File: src/rtl/pipe_stage_skid_reg.sv
`default_nettype none
// ============================================================================
// Module   : pipe_stage_skid_reg
// Purpose  : Elastic pipeline stage register with valid/ready handshake,
//            two-entry skid buffer, synchronous flush, NOP bubble insertion
//            and saturating stall/flush performance counters.
// Revision : 1.0  initial release
// ============================================================================
module pipe_stage_skid_reg #(
  parameter int                DATA_W  = 64,
  parameter logic [DATA_W-1:0] NOP_VAL = '0,
  parameter int                CNT_W   = 16
) (
  input  logic              CLK,
  input  logic              RST,
  input  logic              CLR,
  input  logic              in_valid,
  output logic              in_ready,
  input  logic [DATA_W-1:0] in_data,
  output logic              out_valid,
  input  logic              out_ready,
  output logic [DATA_W-1:0] out_data,
  output logic [1:0]        occupancy,
  output logic [CNT_W-1:0]  stall_cnt,
  output logic [CNT_W-1:0]  flush_cnt
);

  // State encoding doubles as the occupancy count.
  typedef enum logic [1:0] {
    ST_EMPTY = 2'd0,
    ST_ONE   = 2'd1,
    ST_FULL  = 2'd2
  } state_t;

  localparam logic [CNT_W-1:0] c_cnt_max = {CNT_W{1'b1}};

  state_t            r_state;
  state_t            w_state_nxt;
  logic [DATA_W-1:0] r_main;
  logic [DATA_W-1:0] r_skid;
  logic [DATA_W-1:0] w_main_nxt;
  logic [DATA_W-1:0] w_skid_nxt;
  logic              w_in_fire;
  logic              w_out_fire;
  logic              w_stalled;

  // Ready depends only on registered state, so back-pressure never chains
  // combinationally between stages. Reset masks every output to the idle view.
  assign in_ready   = (r_state != ST_FULL) & ~RST;
  assign out_valid  = (r_state != ST_EMPTY) & ~RST;
  assign out_data   = out_valid ? r_main : NOP_VAL;
  assign occupancy  = RST ? 2'd0 : r_state;

  assign w_in_fire  = in_valid & in_ready;
  assign w_out_fire = out_valid & out_ready;
  assign w_stalled  = out_valid & ~out_ready;

  // Next-state and data-path selection; flush overrides any handshake.
  always_comb begin
    w_state_nxt = r_state;
    w_main_nxt  = r_main;
    w_skid_nxt  = r_skid;
    if (CLR) begin
      w_state_nxt = ST_EMPTY;
      w_main_nxt  = NOP_VAL;
      w_skid_nxt  = NOP_VAL;
    end else begin
      case (r_state)
        ST_EMPTY: begin
          if (w_in_fire) begin
            w_main_nxt  = in_data;
            w_state_nxt = ST_ONE;
          end
        end
        ST_ONE: begin
          if (w_in_fire && w_out_fire) begin
            w_main_nxt  = in_data;
          end else if (w_in_fire) begin
            w_skid_nxt  = in_data;
            w_state_nxt = ST_FULL;
          end else if (w_out_fire) begin
            w_main_nxt  = NOP_VAL;
            w_state_nxt = ST_EMPTY;
          end
        end
        ST_FULL: begin
          if (w_out_fire) begin
            w_main_nxt  = r_skid;
            w_skid_nxt  = NOP_VAL;
            w_state_nxt = ST_ONE;
          end
        end
        default: begin
          w_state_nxt = ST_EMPTY;
          w_main_nxt  = NOP_VAL;
          w_skid_nxt  = NOP_VAL;
        end
      endcase
    end
  end

  // State and payload registers with synchronous reset.
  always_ff @(posedge CLK) begin
    if (RST) begin
      r_state <= ST_EMPTY;
      r_main  <= NOP_VAL;
      r_skid  <= NOP_VAL;
    end else begin
      r_state <= w_state_nxt;
      r_main  <= w_main_nxt;
      r_skid  <= w_skid_nxt;
    end
  end

  // Saturating stall counter; a flush cycle still counts if it was stalled.
  always_ff @(posedge CLK) begin
    if (RST) begin
      stall_cnt <= '0;
    end else if (w_stalled && (stall_cnt != c_cnt_max)) begin
      stall_cnt <= stall_cnt + 1'b1;
    end
  end

  // Saturating flush counter; only flushes that actually squash entries count.
  always_ff @(posedge CLK) begin
    if (RST) begin
      flush_cnt <= '0;
    end else if (CLR && (occupancy != 2'd0) && (flush_cnt != c_cnt_max)) begin
      flush_cnt <= flush_cnt + 1'b1;
    end
  end

endmodule
`default_nettype wire

File: config.mk
export PLATFORM = ihp-sg13g2
export DESIGN_NAME = pipe_stage_skid_reg
export DESIGN_NICKNAME = d
export VERILOG_FILES = /design/src/rtl/pipe_stage_skid_reg.sv
export SDC_FILE = /design/constraint.sdc
export NUM_CORES = 1
export LEC_CHECK = 0
export BUFFER_PORTS_ARGS = -buffer_cell sg13g2_buf_2
export CAP_MARGIN = 10
export CELL_PAD_IN_SITES_DETAIL_PLACEMENT = 2
export CELL_PAD_IN_SITES_GLOBAL_PLACEMENT = 2
export CORE_ASPECT_RATIO = 0.9
export CORE_MARGIN = 20
export CORE_UTILIZATION = 29
export CTS_CLUSTER_SIZE = 4
export DETAILED_ROUTE_END_ITERATION = 16
export HOLD_SLACK_MARGIN = 0.03
export MAX_ROUTING_LAYER = Metal4
export PLACE_DENSITY = 0.66
export SLEW_MARGIN = 20
export SYNTH_ARGS = -nofsm -noshare
export SYNTH_HDL_FRONTEND = slang
export SYNTH_SLANG_ARGS = --single-unit
File: constraint.sdc
create_clock -name CLK -period 1.4 [get_ports CLK]
set_clock_uncertainty 0.2 [all_clocks]
set_input_delay 0.28 -clock CLK [delete_from_list [all_inputs] [get_ports CLK]]
set_output_delay 0.28 -clock CLK [all_outputs]
set_load 0.01 [all_outputs]
# [Yosys cells after proc, flatten, opt, wreduce, memory -nomap -nowiden]
# Cells that the tools add are included.
[word_totals] output_inout_bits=100 inputBits=69 regBits=162 word_cells=54
[classes] bitwise_logic=8 n_mux=16 n_eq_ne=12 n_reduce_logical=11 n_addsub=2
[ops] cell="$mux 64" count=7
[ops] cell="$pmux 64 s3" count=2
[ops] cell="$add 16x1->16 const B" count=2
[ops] cell="$ne 16x16->1 const B" count=2
[ops] cell="$mux 2" count=6
[ops] cell="$reduce_and 4->1" count=3
[ops] cell="$ne 2x2->1 const B" count=5
[ops] cell="$ne 3x3->1 const B" count=3
[ops] cell="$pmux 2 s3" count=1
[ops] cell="$and 1x1->1" count=5
[ops] cell="$logic_and 1x1->1" count=4
[ops] cell="$reduce_bool 2->1" count=2
[ops] cell="$not 1->1" count=3
[ops] cell="$eq 2x1->1 const B" count=1
[ops] cell="$eq 2x2->1 const B" count=1
[ops] cell="$logic_not 2->1" count=1
[ops] cell="$reduce_or 2->1" count=1

# [Logic depth before layout (Yosys ltp)]
# Gate-level depths: netlist of the first run.
[logic_depth] depth_word=7 depth_mapped=7 depth_no_buf=4

# [Worst setup path before layout of the first run]
# OpenSTA, ideal clock, no wires.
[synth_timing] path_kind="in2reg" from="in RST" to="reg flush_cnt[12]" setup_time_ns=0.122 path_slack_ns=-0.018 required_ns=1.078 cell_stages=7 path_buffers=3 t_arrival_ns=1.096 cell_sequence="buf_8 > nor2b_2 > buf_4 > nand4_1 > buf_4 > nor4_1 > mux2_1"
[synth_between] elab_chain_len=4
[synth_rtl] item="from (decl)" line="15" rtl="input logic RST,"
[synth_rtl] item="$mux 2" line="52" rtl="assign occupancy = RST ? 2'd0 : r_state;"
[synth_rtl] item="$reduce_bool 2->1" line="128" rtl="end else if (CLR && (occupancy != 2'd0) && (flush_cnt != c_cnt_max)) begin"
[synth_rtl] item="$logic_and 1x1->1 (2 in series)" line="128"
[synth_rtl] item="to (signal assigned)" line="129" rtl="flush_cnt <= flush_cnt + 1'b1;"
[synth_rtl] item="to (decl)" line="25" rtl="output logic [CNT_W-1:0] flush_cnt"
# Several ways; a longest one is shown, not always the timed one.
# A chain may end at the register's enable or synchronous reset.

# [Worst setup path in the final report of the first run]
[layout_timing] from="reg r_state[0]" to="out out_data[47]"
[layout_between] elab_chain_len=3
[layout_rtl] item="from (decl)" line="37" rtl="state_t r_state;"
[layout_rtl] item="from (signal assigned)" line="109" rtl="r_state <= w_state_nxt;"
[layout_rtl] item="$reduce_bool 2->1" line="50" rtl="assign out_valid = (r_state != ST_EMPTY) & ~RST;"
[layout_rtl] item="$and 1x1->1" line="50"
[layout_rtl] item="$mux 64" line="51" rtl="assign out_data = out_valid ? r_main : NOP_VAL;"
[layout_rtl] item="to (decl)" line="22" rtl="output logic [DATA_W-1:0] out_data,"
# Every way passes these cells.

==> run metrics, run 1 <==
I/O Pins=between 150 and 200; RD Place Congestion=0.6442; headroom to the max-slew limit=between 80% and 90%; Detail Route Antenna Nets=0; Avg Inst Size Synth=16.15 um2; Hold Path Class=reg2reg; Hold WS=0.1067 ns; f_max=0.6018 GHz; CTS tree=built; Min Clock Period, post-route=approximately 1.7 ns; unrepaired setup endpoints after global routing=true; P per Cell Area=511.4 mW/mm2; WL per Instance=31.00 um; internal power=~10000 uW; H-tree levels=5; Critical Path Start Type=register; gate count of the mapped netlist=988; fill count=around 3500; pin count of the biggest net entering global routing=17; Final Hold Viols=0; Critical Path Fanout Max=8; Reg power frac=~52%; final setup fails=138; overall routing resource usage=11.70%; CTS Buf Count=49; Place WS=-0.3249 ns; Critical Path AT=1.18 ns; Vias=9169; final setup margin=-0.2618 ns; vias in the first global route=10240; grt ovf=0; Starting Density=29.49%; layer with the highest usage=Metal2; fin crit share=118.7%; Sw Share=~17%; maxcap violations=0; maximum clock path buffer count=3; DRC=0; clock network power share=40.5%; 1st-iter DRT viols=396; max-fanout violation count=1; fraction of layout instances using a drive strength above 1=26.80%; IO buf count=around 170; grt Metal2 use=21.45%; commonest non-fill, non-tap cell in the layout=buf_2; Logic pwr share=under 10%; crit end category=output port; status=finished, violations left; WL Metal4=508 um; Seq cells post-synth=~160; most frequent cells in the layout=buf_2 (230), tiehi (162), dfrbpq_1 (160); slew of the pin with the lowest slew margin=0.2805 ns; height of the die=262.5 um; post-synth cell types=33; Final Max Tran Viols=0; initial antenna violation count=0; WL Metal3=21.21 mm; Die Wd=between 200 and 300 um; Leak Pwr=just over 2 uW; wl on Metal2=27.79 mm; sequential fraction of the synthesis area=49.75%; cell area after synthesis=roughly 0.016 mm2; Post-synth top flop=dfrbpq_1; post-DR vias/cell=5.741; worst-skew pair later-pin latency=between 0.3 and 0.4 ns; Reg clk slew, reported paths=about 0.03 ns; Metal3 Track Usage GR=13.27%; First-pass DRT Iterations=5; worst vdd ir=8683 uV; final WL=49.51 mm; Syn-to-layout area delta=52.02%; row count=58; failing checks=fanout limit, setup timing; DP HPWL=37.16 mm; Sink Count=around 160; Tapcells=0; DIE AREA=0.07540 mm2; net switching power=2151 uW; Core ar.=0.05409 mm2; synthesis warning total=1; Crit Path Category=reg2out; Nets=1666; first-pass GRT wire length=74.98 mm; GRT Metal4 Usage=0%; clock root cell=buf_8; CP required=0.92 ns; # diodes=0
[state kept, by name, summed over array words and instances, names as in the netlist]
register / count
r_state: 2
r_skid: 64
stall_cnt: 16
r_main: 64
flush_cnt: 16
[final cells by class]
| type | count | area (um2) | area share (%) |
|---|---|---|---|
| clock buffer | 49 | 1504 | 6.202 |
| clock inverter | 2 | 10.89 | 0.04489 |
| inverter | 16 | 97.98 | 0.4040 |
| multi-input combinational | 690 | 7031 | 28.99 |
| sequential | 162 | 7940 | 32.74 |
| tie | 162 | 1176 | 4.848 |
| timing repair buffer | 516 | 6494 | 26.77 |
[kinds of logic after synthesis]
kind of cell,count (synthesis),share of synthesized area (%)
buffers and inverters,135,7.007
other,1,0.04550
muxes,6,0.6825
AOI/OAI and AO/OA,302,20.25
DFF,162,49.75
and+or+nand+nor,382,22.26
[power by group through the flow]
stage	combinational [uW]	clock (uW)	sequential, uW
floorplan	354	0	6440
global placement	770	0	6450
detailed placement	782	0	6450
CTS	932	5100	6400
global route	1080	5300	6400
finish	985	5020	6400
[layer usage]
layer / vias up / share of wire [%]
Metal5: - / 0
Metal4: 0 / 1.0
Metal3: 72 / 43
Metal2: 4270 / 56
Metal1: 4827 / -
[worst paths after layout]
check                    start            to  slack, ns  depth (start not counted)
setup / recovery    r_state[0]  out_data[47]      -0.26                          8
hold / removal    flush_cnt[5]  flush_cnt[5]       0.11                          2
setup reg to reg    r_state[0]    r_main[52]      -0.17                         10
hold reg to reg   flush_cnt[5]  flush_cnt[5]       0.11                          2
[what timing repair did]
action,4_1_cts,5_1_grt
setup buffers,12,17
hold buffers,65,0
gates resized for setup,61,70
hold endpoints to repair,128,0
setup endpoints to repair,148,203
pin swaps,8,61
[worst max-delay path, stage by stage, from the launching register on]
cell	delay, ns
dfrbpq_2	0.20
inv_4	0.03
a21oi_2	0.07
buf_8	0.11
buf_16	0.08
buf_16	0.07
buf_16	0.06
and2_1	0.09
buf_2	0.09
[through the flow]
stage / instances / utilization, % / power (uW) / TNS [ns] / cell area (um2)
floorplan: 1149 / - / 6794 / -0.03476 / 17120
global placement: 1453 / 38.19 / 7225 / -28.74 / 20660
detailed placement: 1454 / 38.21 / 7236 / -34.04 / 20670
CTS: 1580 / 43.74 / 12430 / -18.95 / 23660
global route: 1597 / 44.84 / 12780 / -33.75 / 24250
finish: 1597 / 44.84 / 12400 / -20.77 / 24250
[cells in the mapped netlist, types with 3 or more instances]
master	number	share of area [%]
dfrbpq_1	162	50
and2_1	135	7.7
a21oi_1	91	5.2
nor2_1	85	3.9
o21ai_1	77	4.4
nand4_1	74	5.1
buf_1	70	3.2
a221oi_1	69	6.3
a22oi_1	65	4.4
buf_2	40	2.3
nor3_1	17	0.97
inv_1	15	0.51
nand2_1	13	0.59
nand3_1	12	0.68
nor2b_1	10	0.57
buf_4	6	0.55
mux2_1	6	0.68
and4_1	5	0.45
nor4_1	5	0.34
nand2b_1	4	0.23
and3_1	3	0.24
buf_8	3	0.44
nand3b_1	3	0.24
or2_1	3	0.17
or3_1	3	0.24
No activity file was read; power rests on OpenSTA's default activity.
==> run 2: changes to the inputs <==
Settings changed: CTS_BUF_LIST from default to sg13g2_buf_8, TNS_END_PERCENT from default to 30.
==> run 2 against run 1 <==
Compared with the run above:
- the run still ends with fanout limit, setup timing unresolved
- die area unchanged
- global-route usage down 0.084 points
- via count down 0.22%
- count of clock-buffer cells in the layout unchanged
- combinational power down 2.2%
- critical path depth unchanged
- total power down 8.1%
- sequential power about the same
- clock power down 20%
- utilization down 1.1 points
- worst setup slack better by 0.048 ns
- wire length down 1.3%
- largest cell class unchanged
- highest routed layer unchanged
==> run metrics, run 2 (synthesis gave the netlist of run 1 again) <==
setup TNS=-11.71 ns (+9.066 ns); worst vdd ir=7523 uV (-13%); Critical Path Start Type=register; headroom to the max-slew limit=88.84% (about the same); Min Clock Period, post-route=1.613 ns (-0.04845 ns); Hold Path End=r_state[1]; maximum clock path buffer count=3 (unchanged); height of the die=262.5 um (unchanged); Largest stage delay, worst path=0.21 ns (about the same); first-pass GRT wire length=74.53 mm (-0.59%); I/O Pins=169 (unchanged); most used cell, CP=buf_16; most frequent cells in the layout=buf_2 (221), tiehi (162), dfrbpq_1 (160); launch point of the worst path=r_state[0]; H-tree levels=5 (unchanged); internal power=9411 uW (-8.2%); First-pass DRT Iterations=5 (unchanged); commonest non-fill, non-tap cell in the layout=buf_2; status=finished, violations left; Final Hold Viols=0 (unchanged); crit end category=output port; Reg-to-Reg Start=r_state[0]; Crit Path Category=reg2out; initial antenna violation count=0 (unchanged); Final Max Tran Viols=0 (unchanged); CTS Buf Count=49 (unchanged); WL per Instance=30.84 um (-0.51%); final setup fails=131 (-5.1%); WL Metal3=20.93 mm (-1.3%); post-route insts no fill=1584 (-0.81%); worst-skew pair later-pin latency=0.31 ns (-0.06 ns); Place WS=-0.3249 ns (unchanged); IO buf count=168 (unchanged); CP required=0.92 ns (about the same); final setup margin=-0.2134 ns (+0.04845 ns); Leak Pwr=2.038 uW (+0.94%); post-DR vias/cell=5.776 (+0.60%); DP HPWL=37.16 mm (unchanged); Die Wd=287.2 um (unchanged); clock root cell=buf_8; r2r worst-path depth=8 (-2); Tapcells=0 (unchanged); hold depth=3 (+1); reg2reg setup slack=-0.09 ns (+0.08 ns); Sink Count=162 (unchanged); row count=58 (unchanged); P per Cell Area=481.5 mW/mm2 (-5.9%); slew of the pin with the lowest slew margin=0.2798 ns (-0.0006173 ns); DRC=0 (unchanged); Syn-to-layout area delta=48.42%; pin count of the biggest net entering global routing=17 (unchanged); f_max=0.6198 GHz (+3.0%); maxcap violations=0 (unchanged); Reg clk slew, reported paths=0.03 ns (about the same); Hold Path Class=in2reg; final WL=48.86 mm (-1.3%); Tot Pwr=11400 uW (-8.1%); max-fanout violation count=1 (unchanged); unrepaired setup endpoints after global routing=true; Vias=9149 (-0.22%); Starting Density=29.49% (unchanged); net switching power=1989 uW (-7.5%); wl on Metal2=27.38 mm (-1.5%); RD Place Congestion=0.6442 (unchanged); reg2reg end=r_main[52]; Critical Path Fanout Max=8 (unchanged); Inst Count DP=1454 (unchanged); slowest cell on the critical path=dfrbpq_2; WL Metal4=542 um (+6.7%); fin util=43.78% (-1.1 points); critical-path cell list=inv_4 > a21oi_2 > buf_8 > buf_16 > buf_16 > buf_16 > and2_1 > buf_2; Logic pwr share=8.4% (+0.5 points); DIE AREA=0.07540 mm2 (unchanged); grt ovf=0 (unchanged); largest registers=r_main (64), r_skid (64); failing checks=fanout limit, setup timing; fraction of layout instances using a drive strength above 1=26.01% (-0.79 points); Sw Share=17.44% (+0.10 points); CTS tree=built; # diodes=0 (unchanged); overall routing resource usage=11.62% (-0.084 points); fin crit share=115.2% (-3.5 points); clock network power share=35.4% (-5.1 points); Nets=1653 (-0.78%); Core ar.=0.05409 mm2 (unchanged); vias in the first global route=10220 (-0.23%); Hold Crit Start=out_ready; Critical Path AT=1.13 ns (-0.05 ns); Reg power frac=56.1% (+4.5 points); 1st-iter DRT viols=356 (-10%); Detail Route Antenna Nets=0 (unchanged)
## run 2: cell count changes in the layout (fill, tap and decap cells not counted), sizes merged
cell and delta:
buf -12, dlygate4sd3 -1
## run 2: worst max path at each step
stage	endpoint	slack, ns	cells after the start
after global routing	out_data[53]	-0.30	8
after floorplan	flush_cnt[12]	-0.02	7
after CTS	in_ready	-0.23	6
after detailed placement	out_data[53]	-0.32	9
final	out_data[47]	-0.21	8
after global placement	r_main[32]	-0.20	7
## run 2: layer usage
layer / track usage, % / share of wire, % / up-vias
Metal3: 13.17 / 43 / 100
Metal4: 0.06248 / 1.1 / 0
Metal2: 21.24 / 56 / 4247
Metal5: - / 0 / -
Metal1: - / - / 4802
## run 2: layout make-up
class | count | area, um2
multi-input cells | 690 | 6991
clock buffers | 49 | 1156
inverters | 16 | 97.98
repair buffers | 503 | 6309
flip-flops and latches | 162 | 7940
clock inverters | 2 | 10.89
tie cells | 162 | 1176
fillers | 3558 | 30410
## run 2: timing repair
item / CTS / global route
cloned: 0 / 0
setup endpoints to repair: 140 / 224
hold buffers: 64 / 0
setup buffers: 10 / 8
hold endpoints to repair: 118 / 0
pin swaps: 8 / 18
gates resized for setup: 47 / 65
## run 2: per-stage QoR
step | instance area [um2] | hold WS, ns
after detailed placement | 20670 | 0.1089
after floorplan | 17120 | 0.09850
after global placement | 20660 | 0.09779
after global routing | 23680 | 0.05474
after CTS | 23230 | 0.03590
final | 23680 | 0.07298
## run 2: power by group through the flow
stage / clock (uW) / sequential [uW] / combinational (uW)
2_1_floorplan: 0 / 6440 / 354
3_3_place_gp: 0 / 6450 / 770
3_5_place_dp: 0 / 6450 / 782
4_1_cts: 4120 / 6400 / 923
5_1_grt: 4310 / 6400 / 1060
6_report: 4040 / 6400 / 963
## run 2: critical path, delay by kind of cell (launching register included)
family	cells	cell delay (ns)
compound gates	1	0.07
buf+inv	6	0.44
flops	1	0.21
simple gates	1	0.09
==> run 3: changes to the inputs <==
Settings changed: CORE_UTILIZATION 29 to 34, PLACE_DENSITY 0.66 to 0.76.
==> run 3 against run 2 <==
Compared with the run above:
- the flow still finishes with violations (fanout limit, setup timing)
- cell count shrank 0.32%
- die area decreased by 13%
- critical path depth down 2
==> run metrics, run 3 (synthesis gave the netlist of run 1 again) <==
status=finished, violations left; failing checks=fanout limit, setup timing; Top delay family on crit path=buffers and inverters; CTS Buf Count=49 (unchanged); first-pass GRT wire length=77.46 mm (+3.9%); slew of the pin with the lowest slew margin=0.2895 ns (+0.009618 ns); fraction of layout instances using a drive strength above 1=25.97% (-0.044 points); Inst Count DP=1446 (-0.55%); final setup margin=-0.2177 ns (-0.004298 ns); First-pass DRT Iterations=4 (-1); Reg area=0.007943 mm2 (about the same); worst vdd ir=19870 uV (+160%); WP buf/inv=4 (-2); Starting Density=34.93% (+5.4 points); Sink Count=162 (unchanged); Core ar.=0.04568 mm2 (-16%); Die Wd=268.3 um (-6.6%); launch point of the worst path=r_state[0]; unrepaired setup endpoints after global routing=true; WL per Instance=32.54 um (+5.5%); Nets=1648 (-0.30%); fin crit share=115.5% (+0.31 points); Final Hold Viols=0 (unchanged); commonest non-fill, non-tap cell in the layout=buf_2; 1st-iter DRT viols=521 (+46%); clock root cell=buf_8; Vias=9458 (+3.4%); initial antenna violation count=0 (unchanged); pin count of the biggest net entering global routing=17 (unchanged); CP required=0.92 ns (about the same); overall routing resource usage=13.71% (+2.1 points); H-tree levels=5 (unchanged); f_max=0.6182 GHz (-0.27%); Final Max Tran Viols=0 (unchanged); Reg-to-Reg Start=r_state[1]; final WL=51.38 mm (+5.2%); crit end category=output port; largest registers=r_main (64), r_skid (64); post-route insts no fill=1579 (-0.32%); headroom to the max-slew limit=88.46% (-0.38 points); Min Clock Period, post-route=1.618 ns (+0.004298 ns); fill count=2844 (-20%); fin util=52.02% (+8.2 points); P per Cell Area=481.8 mW/mm2 (about the same); Syn-to-layout area delta=48.93%; slowest cell on the critical path=dfrbpq_2; critical-path cell list=buf_2 > nor2_2 > buf_8 > buf_8 > nor2_1 > buf_2; DIE AREA=0.06588 mm2 (-13%); vias in the first global route=10440 (+2.1%); post-DR vias/cell=5.990 (+3.7%); final setup fails=77 (-41%); Critical Path AT=1.14 ns (about the same); Tot Pwr=11450 uW (+0.40%); DP Area=0.02050 mm2 (-0.80%); Crit Path Category=reg2out; Hold Path Class=reg2reg; grt ovf=0 (unchanged); maximum clock path buffer count=3 (unchanged); WP depth=6 (-2); Leak Pwr=1.529 uW (-25%); hold depth=2 (-1); Hold Crit Start=flush_cnt[5]; DP HPWL=36.75 mm (-1.1%); height of the die=245.5 um (-6.5%); r2r worst-path depth=7 (-1); DRC=0 (unchanged); row count=53 (-8.6%); # diodes=0 (unchanged); I/O Pins=169 (unchanged); most frequent cells in the layout=buf_2 (213), tiehi (162), dfrbpq_1 (158); worst-skew pair later-pin latency=0.31 ns (about the same); max-fanout violation count=1 (unchanged); setup TNS=-11.83 ns (-0.1235 ns); CTS tree=built; IO buf count=168 (unchanged); Multi-input gate area=0.006996 mm2 (about the same); cell area after layout=0.02376 mm2 (+0.34%); Reg clk slew, reported paths=0.03 ns (about the same); Critical Path Start Type=register; maxcap violations=0 (unchanged); Tapcells=0 (unchanged); RD Place Congestion=0.6483 (+0.64%); Detail Route Antenna Nets=0 (unchanged); Critical Path Fanout Max=8 (unchanged); Largest stage delay, worst path=0.22 ns (about the same)
[run 3: changes by cell type in the layout (fill, tap and decap cells not counted), sizes merged]
cell  delta
buf      -5
[run 3: worst paths after layout]
check	endpoint	slack, ns
setup / recovery	in_ready	-0.22
hold / removal	flush_cnt[5]	0.10
setup reg to reg	r_skid[49]	-0.09
hold reg to reg	flush_cnt[5]	0.10
[run 3: power breakdown]
part	internal (uW)	total (uW)	switching (uW)
clock network	2570	4050	1480
logic	484	996	511
registers	6370	6400	32.2
total	9420	11400	2030
[run 3: repair_timing]
item	in CTS	in global routing
endpoints found under the hold margin	115	0
hold buffers	64	0
gates resized for setup	45	89
setup buffers	5	14
pin swaps	13	55
cloned	0	0
endpoints found under the setup margin	180	214
[run 3: cell type report]
type                    instances  share of cell area, %
tie cells                     162                  4.948
flip-flops and latches        162                  33.43
multi-input cells             690                  29.45
inverters                      16                 0.3971
repair buffers                498                  26.87
clock buffers                  49                  4.864
clock inverters                 2                0.04582
[run 3: worst register-to-register path: cells and delay by family, from the launching register on]
| family | cells | stage delay (ns) |
|---|---|---|
| buffers and inverters | 5 | 0.61 |
| AND/OR/NAND/NOR | 1 | 0.23 |
| AO/OA/AOI/OAI | 1 | 0.12 |
| flip-flops | 1 | 0.20 |
[run 3: per-layer routing]
layer / vias to the layer above / GRT usage [%] / wire [um]
Metal1: 4785 / - / -
Metal2: 4523 / 25.61 / 29290
Metal3: 150 / 15.13 / 21110
Metal4: 0 / 0 / 983
Metal5: - / - / 0
[run 3: through the flow]
stage / setup slack (ns) / hold slack [ns]
2_1_floorplan: -0.01757 / 0.09850
3_3_place_gp: -0.1742 / 0.09636
3_5_place_dp: -0.5068 / 0.09780
4_1_cts: -0.2428 / 0.09779
5_1_grt: -0.3395 / 0.1165
6_report: -0.2177 / 0.1011
